**config.mk**
```make
export PLATFORM = asap7
export DESIGN_NAME = uart_block_rx
export DESIGN_NICKNAME = d
export VERILOG_FILES = /design/src/rtl/uart_block_rx.sv
export SDC_FILE = /design/constraint.sdc
export NUM_CORES = 1
export LEC_CHECK = 0
export BUFFER_PORTS_ARGS = -buffer_cell BUFx2_ASAP7_75t_R
export CELL_PAD_IN_SITES_DETAIL_PLACEMENT = 0
export CELL_PAD_IN_SITES_GLOBAL_PLACEMENT = 1
export CORE_UTILIZATION = 45
export CORNER = TC
export CTS_CLUSTER_SIZE = 30
export DETAILED_ROUTE_END_ITERATION = 12
export GPL_TIMING_DRIVEN = 1
export PLACE_DENSITY = 0.8
export REMOVE_ABC_BUFFERS = 1
export SYNTH_ARGS = -nofsm -noshare
export SYNTH_HDL_FRONTEND = slang
export SYNTH_SLANG_ARGS = --single-unit
```
**constraint.sdc**
```tcl
# times in ps, capacitances in fF
create_clock -name CLK_50MHZ -period 320 [get_ports CLK_50MHZ]
set_input_delay 48 -clock CLK_50MHZ [delete_from_list [all_inputs] [get_ports CLK_50MHZ]]
set_output_delay 48 -clock CLK_50MHZ [all_outputs]
set_load 1 [all_outputs]
```
**src/rtl/uart_block_rx.sv**
```systemverilog
// uart_block_rx: UART 8N1 receiver that assembles a 17-byte DES command frame
// (header 0xE5/0xD5, 8 key bytes, 8 data bytes) and holds the result for the
// DES control path behind a valid/accept handshake.
// Optional build macro RXBLK_TIMEOUT_EN: abandons a partial frame after
// TIMEOUT_BITS idle bit times.
//
// bit FSM   | meaning
// B_IDLE    | line idle, waiting for a falling edge (only once the line was seen high)
// B_START   | half a bit into the start bit, confirming it is still low
// B_DATA    | sampling 8 data bits, LSB first, one per bit period
// B_STOP    | sampling the stop bit
//
// frame FSM | meaning
// F_HDR     | waiting for a 0xE5 / 0xD5 header byte
// F_KEY     | collecting 8 key bytes
// F_DATA    | collecting 8 data bytes
// F_HOLD    | block presented, waiting for accept
module uart_block_rx #(
   parameter int CLK_FREQ     = 50000000,
   parameter int BAUD         = 9600,
   parameter int TIMEOUT_BITS = 40
) (
   input  logic        CLK_50MHZ,
   input  logic        reset,
   input  logic        rx,
   input  logic        accept,
   output logic        block_valid,
   output logic [63:0] block_key,
   output logic [63:0] block_data,
   output logic        block_enc,
   output logic        frame_err,
   output logic        overrun,
   output logic        busy
);

   localparam int CLKS_PER_BIT = CLK_FREQ / BAUD;
   localparam int CW           = $clog2(CLKS_PER_BIT) + 1;
   localparam logic [CW-1:0] BIT_LAST  = CW'(CLKS_PER_BIT - 1);
   localparam logic [CW-1:0] HALF_LAST = CW'(CLKS_PER_BIT / 2 - 1);

   typedef enum logic [1:0] {B_IDLE, B_START, B_DATA, B_STOP} bstate_t;
   typedef enum logic [1:0] {F_HDR, F_KEY, F_DATA, F_HOLD} fstate_t;

   bstate_t       bstate;
   fstate_t       fstate;
   logic          rx_meta, rx_sync;
   logic [1:0]    sync_fill;
   logic          armed;
   logic [CW-1:0] bit_cnt;
   logic [2:0]    bit_idx;
   logic [7:0]    shift;
   logic          byte_done;
   logic          stop_err;
   logic [2:0]    byte_cnt;
   logic [63:0]   key_sh, data_sh;
   logic          mode;
   logic          to_fire;

   assign busy = (fstate == F_KEY) || (fstate == F_DATA);

   // Two-flop synchroniser; sync_fill marks when rx_sync holds a real line sample.
   always_ff @(posedge CLK_50MHZ or negedge reset) begin
      if (!reset) begin
         rx_meta   <= 1'b1;
         rx_sync   <= 1'b1;
         sync_fill <= 2'b00;
      end else begin
         rx_meta   <= rx;
         rx_sync   <= rx_meta;
         sync_fill <= {sync_fill[0], 1'b1};
      end
   end

   // Bit FSM: start detection, mid-bit sampling with a down-counter, stop check.
   always_ff @(posedge CLK_50MHZ or negedge reset) begin
      if (!reset) begin
         bstate    <= B_IDLE;
         armed     <= 1'b0;
         bit_cnt   <= '0;
         bit_idx   <= '0;
         shift     <= '0;
         byte_done <= 1'b0;
         stop_err  <= 1'b0;
      end else begin
         byte_done <= 1'b0;
         stop_err  <= 1'b0;
         // Only a real high on the line arms start detection, so a line stuck
         // low after reset or after a framing error is not taken as a start.
         if (sync_fill[1] && rx_sync) armed <= 1'b1;
         case (bstate)
            B_IDLE: begin
               if (armed && !rx_sync) begin
                  bstate  <= B_START;
                  bit_cnt <= HALF_LAST;
               end
            end
            B_START: begin
               if (bit_cnt == '0) begin
                  if (!rx_sync) begin
                     bstate  <= B_DATA;
                     bit_cnt <= BIT_LAST;
                     bit_idx <= '0;
                  end else begin
                     bstate <= B_IDLE;
                  end
               end else begin
                  bit_cnt <= bit_cnt - 1'b1;
               end
            end
            B_DATA: begin
               if (bit_cnt == '0) begin
                  shift   <= {rx_sync, shift[7:1]};
                  bit_cnt <= BIT_LAST;
                  bit_idx <= bit_idx + 3'd1;
                  if (bit_idx == 3'd7) bstate <= B_STOP;
               end else begin
                  bit_cnt <= bit_cnt - 1'b1;
               end
            end
            B_STOP: begin
               if (bit_cnt == '0) begin
                  bstate <= B_IDLE;
                  if (rx_sync) begin
                     byte_done <= 1'b1;
                  end else begin
                     stop_err <= 1'b1;
                     armed    <= 1'b0;
                  end
               end else begin
                  bit_cnt <= bit_cnt - 1'b1;
               end
            end
            default: bstate <= B_IDLE;
         endcase
      end
   end

`ifdef RXBLK_TIMEOUT_EN
   localparam int TO_CYCLES = TIMEOUT_BITS * CLKS_PER_BIT;
   localparam int TW        = $clog2(TO_CYCLES) + 1;

   logic [TW-1:0] to_cnt;
   logic          to_run;

   assign to_run  = busy && (bstate == B_IDLE);
   assign to_fire = to_run && (to_cnt == '0);

   // Inter-byte timeout: counts idle line time inside a frame, reloads otherwise.
   always_ff @(posedge CLK_50MHZ or negedge reset) begin
      if (!reset)                to_cnt <= TW'(TO_CYCLES - 1);
      else if (!to_run || to_fire) to_cnt <= TW'(TO_CYCLES - 1);
      else                       to_cnt <= to_cnt - 1'b1;
   end
`else
   // No timeout in this build; TIMEOUT_BITS is non-negative so this is constant 0.
   assign to_fire = (TIMEOUT_BITS < 0);
`endif

   // Frame FSM: header decode, key/data assembly, hold and handshake.
   always_ff @(posedge CLK_50MHZ or negedge reset) begin
      if (!reset) begin
         fstate      <= F_HDR;
         byte_cnt    <= '0;
         key_sh      <= '0;
         data_sh     <= '0;
         mode        <= 1'b0;
         block_valid <= 1'b0;
         block_key   <= '0;
         block_data  <= '0;
         block_enc   <= 1'b0;
         frame_err   <= 1'b0;
         overrun     <= 1'b0;
      end else begin
         overrun   <= 1'b0;
         frame_err <= stop_err || to_fire;
         case (fstate)
            F_HDR: begin
               if (byte_done && (shift == 8'hE5 || shift == 8'hD5)) begin
                  mode     <= (shift == 8'hE5);
                  byte_cnt <= '0;
                  fstate   <= F_KEY;
               end
            end
            F_KEY, F_DATA: begin
               if (stop_err || to_fire) begin
                  fstate <= F_HDR;
                  if (to_fire) begin
                     key_sh  <= '0;
                     data_sh <= '0;
                  end
               end else if (byte_done) begin
                  byte_cnt <= byte_cnt + 3'd1;
                  if (fstate == F_KEY) begin
                     key_sh <= {key_sh[55:0], shift};
                     if (byte_cnt == 3'd7) begin
                        byte_cnt <= '0;
                        fstate   <= F_DATA;
                     end
                  end else begin
                     data_sh <= {data_sh[55:0], shift};
                     if (byte_cnt == 3'd7) begin
                        block_key   <= key_sh;
                        block_data  <= {data_sh[55:0], shift};
                        block_enc   <= mode;
                        block_valid <= 1'b1;
                        fstate      <= F_HOLD;
                     end
                  end
               end
            end
            F_HOLD: begin
               // A held block survives line errors; a new byte here is lost.
               if (byte_done) overrun <= 1'b1;
               if (accept) begin
                  block_valid <= 1'b0;
                  fstate      <= F_HDR;
               end
            end
            default: fstate <= F_HDR;
         endcase
      end
   end

endmodule
```
==> results of run 1 <==
==> cell type report <==
| type | instances | area, um^2 | share of cell area |
|---|---|---|---|
| clock buffer | 61 | 9.01 | 0.0402 |
| clock inverter | 2 | 0.146 | 0.000651 |
| inverter | 167 | 7.30 | 0.0326 |
| multi-input combinational | 650 | 64.3 | 0.287 |
| sequential | 292 | 111 | 0.494 |
| tap | 150 | 4.37 | 0.0195 |
| tie | 293 | 12.8 | 0.0572 |
| timing repair buffer | 184 | 15.5 | 0.0691 |
==> cells by family (layout without fill, tap and decap cells) <==
group / count (synthesis) / after routing / synth area share
other: 1 / 293 / 0.000233
and+or+nand+nor: 332 / 332 / 0.158
AOI/OAI and AO/OA: 316 / 316 / 0.184
DFF: 292 / 292 / 0.591
buffers and inverters: 233 / 414 / 0.0661
xor gates and xnor gates: 2 / 2 / 0.00171
==> flip-flops by register name (all words and copies together), names as in the netlist <==
signal / flops
mode: 1
shift: 8
bit_idx: 3
block_valid: 1
fstate: 2
byte_done: 1
block_data: 64
stop_err: 1
frame_err: 1
bit_cnt: 14
rx_meta: 1
key_sh: 64
bstate: 2
block_enc: 1
rx_sync: 1
block_key: 64
armed: 1
byte_cnt: 3
data_sh: 56
overrun: 1
sync_fill: 2
==> per-layer routing <==
layer  track usage  routed length, um  part of all wire
M7               0                  0                 0
M6               0                  0                 0
M5          0.0250                126             0.038
M4          0.0186                224             0.067
M3           0.171               1710              0.51
M2           0.190               1290              0.39
==> worst max path at each step <==
stage,from,end,slack [ps],depth (start not counted)
2_1_floorplan,byte_done$_DFF_PN0_,block_data[0]$_DFFE_PN0P_,-346,4
3_3_place_gp,byte_cnt[1]$_DFFE_PN0P_,block_data[50]$_DFFE_PN0P_,28,5
3_5_place_dp,byte_cnt[1]$_DFFE_PN0P_,block_key[39]$_DFFE_PN0P_,24,5
4_1_cts,fstate[1]$_DFFE_PN0P_,busy,9,3
5_1_grt,fstate[1]$_DFFE_PN0P_,busy,0.2,3
6_report,byte_cnt[2]$_DFFE_PN0P_,block_data[17]$_DFFE_PN0P_,-7,5
==> where the power goes <==
part           total (uW)  switching (uW)  internal (uW)  leakage [uW]
registers             650            19.9            630        0.0416
clock network         897             374            523        0.0120
logic                 169             108           61.4         0.136
==> critical path, delay by kind of cell, from the launching register on <==
kind	cells	cell delay, ps
simple gates	3	109
flops	1	69
compound gates	1	44
buf+inv	1	37
==> placed cells by master, fill, tap and decap left out <==
master | synthesis | final
AND2x2 | 124 | 124
AND3x1 | 8 | 8
AND4x1 | 13 | 13
AO21x1 | 14 | 14
AO22x1 | 3 | 3
AO32x1 | 12 | 12
AOI21x1 | 117 | 117
AOI22x1 | 4 | 4
BUFx10 | 0 | 2
BUFx2 | 50 | 159
BUFx24 | 0 | 2
BUFx3 | 15 | 24
BUFx4 | 0 | 5
BUFx6f | 0 | 9
BUFx8 | 0 | 44
DFFASRHQNx1 | 292 | 292
INVx1 | 167 | 167
INVx3 | 0 | 2
NAND2x1 | 154 | 154
NOR2x1 | 5 | 5
NOR2x2 | 1 | 1
NOR3x1 | 1 | 1
OA211x2 | 4 | 4
OA21x2 | 151 | 151
OAI21x1 | 10 | 10
OAI22x1 | 1 | 1
OR2x2 | 8 | 8
OR3x1 | 10 | 10
OR4x1 | 5 | 5
OR4x2 | 1 | 1
OR5x1 | 2 | 2
TIEHIx1 | 1 | 293
XNOR2x2 | 1 | 1
XOR2x2 | 1 | 1
==> per-stage QoR <==
step	hold slack [ps]	util	instance area, um^2	TNS, ps
2_1_floorplan	21.3	-	195	-60886
3_3_place_gp	46.8	0.519	214	0
3_5_place_dp	47.1	0.519	214	0
4_1_cts	1.16	0.543	224	0
5_1_grt	11.9	0.544	224	0
6_report	21.3	0.544	224	-92.1
==> reports/qor.txt, run 1 <==
clock buffer count from CTS - 37
Port-buffer cells - 136
Slew Limit Fails - 0
synth top area cells - DFFASRHQNx1 (59%), OA21x2 (8.2%), AOI21x1 (7.3%), NAND2x1 (7.2%), AND2x2 (5.8%)
Post-DP HPWL - 2250 um
Hold EP - rx_meta$_DFF_PN1_
nets - 1629
Worst Path Class, Setup - reg2reg
row count - 75
Post-Route Skew - 7.59 ps
Crit path required time - 397 ps
Power Total - 1720 uW
final hold vios - 0
DRT iter0 DRCs - 237
first-pass GRT wire length - 5470 um
slew margin rel. - 0.520
worst hold path class - in2reg
Vias - 11.6k
Setup-failing EPs final - 21
Die Height - 22.4 um
unrepaired setup endpoints after global routing - false
Synth Warn # - 1
Critical Path Source Type - register
Worst R2R Start - byte_cnt[2]$_DFFE_PN0P_
clk slew on worst S/H paths - 15 ps
# diodes - 0
CTS H-tree depth - 2
max-cap violations - 0
async set-reset flop share out of synthesis - 1.00
reg-to-reg critical path endpoint - block_data[17]$_DFFE_PN0P_
vias in the first global route - 10.8k
DRT Pass-1 Iters - 3
critical hold path startpoint - rx
hold path cells - 5
synthesis-to-finish area growth - 19.6%
routability cong. - 0.526
ratio of cells with drive above 1 in the final layout - 0.326
Synth top cells by count - DFFASRHQNx1 (292), INVx1 (167), NAND2x1 (154)
CP cell instances - OR4x1 -> OR2x2 -> NOR2x2 -> BUFx24 -> OA21x2
failing checks - negative setup slack
most frequent cell after synthesis - DFFASRHQNx1
PD cells - 7660 nW/um^2
crit path time final - 327 ps
CP endpoint kind - register
syn avg cell area - 0.159 um^2
Root Buffer - BUFx4
#FFs+latches synth - 292
CTS tree - built
Worst-Skew Late Latency - 98 ps
DP Worst Slack - 24.1 ps
post-synth top area share - 0.591
Routed WL - 3360 um
worst r2r path cells - 5
Die Width - 22.4 um
Setup Buffers After CTS - 0
crit path max-delay cell type - DFFASRHQNx1
DR vias/cell - 6.43
Residual DRC - 0
Most used DFF post-synth - DFFASRHQNx1
DRT antenna net count - 0
maximum root-to-sink buffer count - 3
leakage power - 0.189 uW
Final WS setup - -7.45 ps
dpl cells - 1724
crit share post-route - 1.02
max incr delay on CP - 69 ps
I/O pin cnt - 137
core region area - 412 um^2
initial core utilization - 0.455
register area share after synthesis - 0.591
worst vdd ir - 0.00277 V
Die ar. - 502 um^2
worst path arrival time - 405 ps
CP Max Fanout - 82
Layout fillers - 2205
synthesized area - 187 um^2
routed wire length per instance - 1.87 um
largest net degree at the start of global routing - 91
synthesized instance count - 1176
cell taking the most area after synthesis - DFFASRHQNx1
non-filler cells, final - 1799
Fmax - 3.05 GHz
worst slew pin tran - 154 ps
run status - finished, violations left
CTS Hold Buffers Added - 11
clock sink count - 292
FF-to-FF setup slack - -7 ps
GRT Residual Overflow - 0
GR Util All Layers - 0.0824
Synth cell types - 29
No activity file was read; power rests on OpenSTA's default activity.
==> run 2, diff against run 1 <==
Settings changed: MAX_ROUTING_LAYER from default to M5.
==> run 2 against run 1 <==
The run now ends clean. Critical endpoint is now block_data[50]$_DFFE_PN0P_. Clock power up 3.1%. Critical path type unchanged. Maximum frequency up 5.2%. Sequential cell count unchanged. Routed wire length down 0.71%. Setup slack better by 16 ps. Largest cell class unchanged. Non-clock buffer count unchanged. Critical path depth unchanged. First-iteration DRC count up 54%. Clock skew down 0.35 ps. Core utilization up 0.095 points.
==> reports/qor.txt, run 2 (synthesis results as in run 1) <==
DRT iter0 DRCs - 365
Vias - 11.5k
Hold WS - 8.11 ps
non-filler cells, final - 1802
Critical Path Source Type - register
Die Height - 22.4 um
# diodes - 0
first-pass GRT wire length - 5460 um
row count - 75
I/O pin cnt - 137
CTS tree - built
crit share post-route - 0.973
largest net degree at the start of global routing - 91
nets - 1629
DRT Pass-1 Iters - 3
crit path max-delay cell type - DFFASRHQNx1
Worst R2R Start - byte_done$_DFF_PN0_
max-cap violations - 0
Residual DRC - 0
Placement Cell Area - 214 um^2
unrepaired setup endpoints after global routing - false
CP cell instances - OR4x1 -> OR2x2 -> NOR2x2 -> BUFx24 -> OA21x2
leakage power - 0.190 uW
run status - complete, no violations
DRT antenna net count - 0
GR Util All Layers - 0.107
Largest regs - block_data: 64 flops, block_key: 64 flops, key_sh: 64 flops
Setup-failing EPs final - 0
vias in the first global route - 10.8k
Finished Cell Area - 225 um^2
most common cell after layout, fill and taps aside - TIEHIx1
CP endpoint kind - register
most frequent cells in the layout - TIEHIx1 (293), DFFASRHQNx1 (292), INVx1 (167)
area of the multi-input gates - 64.3 um^2
Root Buffer - BUFx4
Die ar. - 502 um^2
Post-DP HPWL - 2240 um
routability cong. - 0.578
Crit path required time - 397 ps
Port-buffer cells - 136
Die Width - 22.4 um
final hold vios - 0
top cell family by delay on the critical path - simple AND/OR/NAND/NOR gates
ratio of cells with drive above 1 in the final layout - 0.327
Fmax - 3.21 GHz
crit path time final - 311 ps
clock sink count - 292
CTS H-tree depth - 2
DR vias/cell - 6.39
PD cells - 7760 nW/um^2
clock buffer count from CTS - 37
Slew Limit Fails - 0
worst path arrival time - 389 ps
GRT Residual Overflow - 0
Power Total - 1740 uW
initial core utilization - 0.455
worst hold path class - in2reg
critical hold path startpoint - accept
worst slew pin tran - 124 ps
Worst-Skew Late Latency - 98 ps
dpl cells - 1724
Layout fillers - 2169
synthesis-to-finish area growth - 19.8%
worst vdd ir - 0.00307 V
register area - 111 um^2
clk slew on worst S/H paths - 15 ps
core region area - 412 um^2
max incr delay on CP - 66 ps
routed wire length per instance - 1.85 um
Worst Path Class, Setup - reg2reg
crit path from - byte_done$_DFF_PN0_
maximum root-to-sink buffer count - 3
slew margin rel. - 0.613
Post-Route Skew - 7.23 ps
Routed WL - 3330 um
CP bufs+invs - 1
CP Max Fanout - 90
run 2: cell types whose count changed in the layout (fill, tap and decap cells not counted):
| cell | before | now |
|---|---|---|
| BUFx10 | 2 | 4 |
| BUFx3 | 24 | 25 |
| BUFx8 | 44 | 43 |
| INVx3 | 2 | 3 |
run 2: worst paths after layout:
kind,slack (ps),cells past startpoint,endpoint
min in group asynchronous,28,5,block_data[46]$_DFFE_PN0P_
min,8,4,block_valid$_DFFE_PN0P_
min reg2reg,47,1,rx_sync$_DFF_PN1_
max in group asynchronous,240,5,bit_cnt[7]$_DFFE_PN0P_
max,9,5,block_data[50]$_DFFE_PN0P_
max reg2reg,9,5,block_data[50]$_DFFE_PN0P_
run 2: power breakdown:
group          total [uW]  internal [uW]  switching, uW
Sequential            649            629           20.0
Combinational         169           61.3            107
Clock                 925            543            382
run 2: layer usage:
metal / part of all wire / wire length, um / vias to the layer above / global-route usage
M2: 0.38 / 1270 / 6513 / 0.189
M6: 0 / 0 / 0 / -
M3: 0.51 / 1690 / 523 / 0.168
M4: 0.074 / 246 / 140 / 0.0208
M7: 0 / 0 / - / -
M1: - / - / 4339 / -
M5: 0.037 / 122 / 0 / 0.0235
run 2: final cells by class:
| class | instances | share of cell area |
|---|---|---|
| Sequential cell | 292 | 0.493 |
| Inverter | 167 | 0.0325 |
| Multi-Input combinational cell | 650 | 0.286 |
| Clock buffer | 63 | 0.0415 |
| Clock inverter | 3 | 0.000974 |
| Tie cell | 293 | 0.0571 |
| Timing Repair Buffer | 184 | 0.0690 |
| Tap cell | 150 | 0.0195 |
run 2: tightest hold or removal path: cells and delay by family:
family,cells,cell delay (ps)
buffers and inverters,2,34
AO/OA/AOI/OAI,1,9
AND/OR/NAND/NOR,1,26
run 2: stage by stage:
step	utilization	TNS (ps)	worst slack [ps]
6_report	0.545	0	8.71
5_1_grt	0.545	0	0.342
4_1_cts	0.544	0	9.24
3_5_place_dp	0.519	0	24.1
3_3_place_gp	0.519	0	28.7
2_1_floorplan	-	-60886	-346
run 2: repair_timing:
item	CTS	global route
hold buffers	11	0
endpoints found under the hold margin	59	0
setup buffers	0	1
endpoints found under the setup margin	0	14
==> run 3, diff against run 2 <==
--- a/config.mk
+++ b/config.mk
@@ -7,3 +7,2 @@
 export LEC_CHECK = 0
-export BUFFER_PORTS_ARGS = -buffer_cell BUFx2_ASAP7_75t_R
 export CELL_PAD_IN_SITES_DETAIL_PLACEMENT = 0
@@ -14,5 +13,6 @@
 export DETAILED_ROUTE_END_ITERATION = 12
+export DONT_BUFFER_PORTS = 1
 export GPL_TIMING_DRIVEN = 1
 export MAX_ROUTING_LAYER = M5
-export PLACE_DENSITY = 0.8
+export PLACE_DENSITY = 0.76
 export REMOVE_ABC_BUFFERS = 1
--- a/constraint.sdc
+++ b/constraint.sdc
@@ -4,2 +4,2 @@
 set_output_delay 48 -clock CLK_50MHZ [all_outputs]
-set_load 1 [all_outputs]
+set_load 0.5 [all_outputs]
==> run 3 against run 2 <==
Critical path depth unchanged. Highest routed layer unchanged. Global-route usage decreased by 0.50 points. Final cell count decreased by 7.9%. Register-to-register slack got worse by 2 ps. Sequential power decreased by 0.6%. Sequential cell count unchanged. Via count decreased by 5.6%. Routed wire length decreased by 3.9%. Die area unchanged.
==> reports/qor.txt, run 3 (synthesis results as in run 1) <==
Die Height - 22.4 um
PD cells - 7870 nW/um^2
Final WS setup - 7.08 ps
Vias - 10.9k
worst hold path class - in2async
# diodes - 0
Residual DRC - 0
CP endpoint kind - register
DP Worst Slack - 20.6 ps
DR vias/cell - 6.55
final hold vios - 0
first-pass GRT wire length - 5170 um
Die ar. - 502 um^2
initial core utilization - 0.455
Hold WS - 10.5 ps
synthesis-to-finish area growth - 14.3%
Port-buffer cells - 0
clock sink count - 292
CP Max Fanout - 44
clock buffer count from CTS - 37
GRT Residual Overflow - 0
Setup-failing EPs final - 0
I/O pin cnt - 137
run status - complete, no violations
DRT antenna net count - 0
routed wire length per instance - 1.93 um
crit share post-route - 0.978
vias in the first global route - 9870
Largest regs - block_data: 64 flops, block_key: 64 flops, key_sh: 64 flops
setup TNS - 0 ps
worst slew pin tran - 262 ps
GR Util All Layers - 0.102
leakage power - 0.172 uW
clk slew on worst S/H paths - 16 ps
CTS tree - built
core region area - 412 um^2
Root Buffer - BUFx4
Power Total - 1690 uW
row count - 75
unrepaired setup endpoints after global routing - false
worst path arrival time - 389 ps
DRT iter0 DRCs - 296
largest net degree at the start of global routing - 293
Routed WL - 3200 um
CTS H-tree depth - 2
Post-Route Skew - 7.38 ps
maximum root-to-sink buffer count - 3
Critical Path Source Type - register
ratio of cells with drive above 1 in the final layout - 0.264
DRT Pass-1 Iters - 4
Worst Path Class, Setup - reg2reg
Finished Cell Area - 214 um^2
nets - 1496
Crit path required time - 396 ps
Placement Cell Area - 204 um^2
max-cap violations - 0
routability cong. - 0.559
Die Width - 22.4 um
most common cell after layout, fill and taps aside - TIEHIx1
Slew Limit Fails - 0
slew margin rel. - 0.181
Fmax - 3.20 GHz
worst vdd ir - 0.00283 V
Post-DP HPWL - 2050 um
Worst-Skew Late Latency - 97 ps
crit path time final - 313 ps
most frequent cells in the layout - TIEHIx1 (293), DFFASRHQNx1 (292), INVx1 (167)
## run 3: cell count changes in the layout (fill, tap and decap cells not counted), sizes merged
cell / change
INV: -2
BUF: -141
## run 3: final cells by class
cell class	instances	area, um^2
fill	2117	198
sequential	292	111
multi-input combinational	650	64.3
tie	293	12.8
clock buffer	55	8.53
inverter	167	7.30
timing repair buffer	51	6.15
tap	150	4.37
clock inverter	1	0.0875
## run 3: worst paths after layout
| check | cells past startpoint | slack [ps] | end | from |
|---|---|---|---|---|
| setup / recovery | 5 | 7 | block_data[58]$_DFFE_PN0P_ | byte_cnt[1]$_DFFE_PN0P_ |
| max in group asynchronous | 4 | 178 | rx_meta$_DFF_PN1_ | reset |
| setup reg to reg | 5 | 7 | block_data[58]$_DFFE_PN0P_ | byte_cnt[1]$_DFFE_PN0P_ |
| hold reg to reg | 1 | 47 | sync_fill[1]$_DFF_PN0_ | sync_fill[0]$_DFF_PN0_ |
| hold / removal | 4 | 10 | block_data[40]$_DFFE_PN0P_ | reset |
| min in group CLK_50MHZ | 5 | 22 | rx_meta$_DFF_PN1_ | rx |
## run 3: per-stage QoR
stage	instances	utilization
after floorplan	1402	-
after global placement	1587	0.494
after detailed placement	1587	0.494
after CTS	1653	0.516
after global routing	1659	0.520
final	1659	0.520
## run 3: critical path: stages (launching register included)
cell and delay (ps):
DFFASRHQNx1 69, OR4x1 53, OR2x2 33, NOR2x2 37, BUFx10 47, OA21x2 34
## run 3: per-layer routing
layer	GRT usage	vias up	wire length [um]
M7	-	-	0
M4	0.0189	140	208
M3	0.155	421	1570
M5	0.0229	0	129
M2	0.188	6244	1300
M6	-	0	0
M1	-	4063	-
## run 3: what timing repair did
action / CTS / global route
endpoints found under the hold margin: 296 / 157
hold buffers: 10 / 4
setup buffers: 0 / 0
endpoints found under the setup margin: 0 / 0
resized for setup: 0 / 0
## run 3: report_power, final
part / switching, uW / leakage [uW] / internal, uW / total, uW
Clock: 368 / 0.0115 / 502 / 870
Sequential: 15.7 / 0.0416 / 630 / 645
Combinational: 109 / 0.119 / 62.2 / 171
Total: 493 / 0.172 / 1190 / 1690
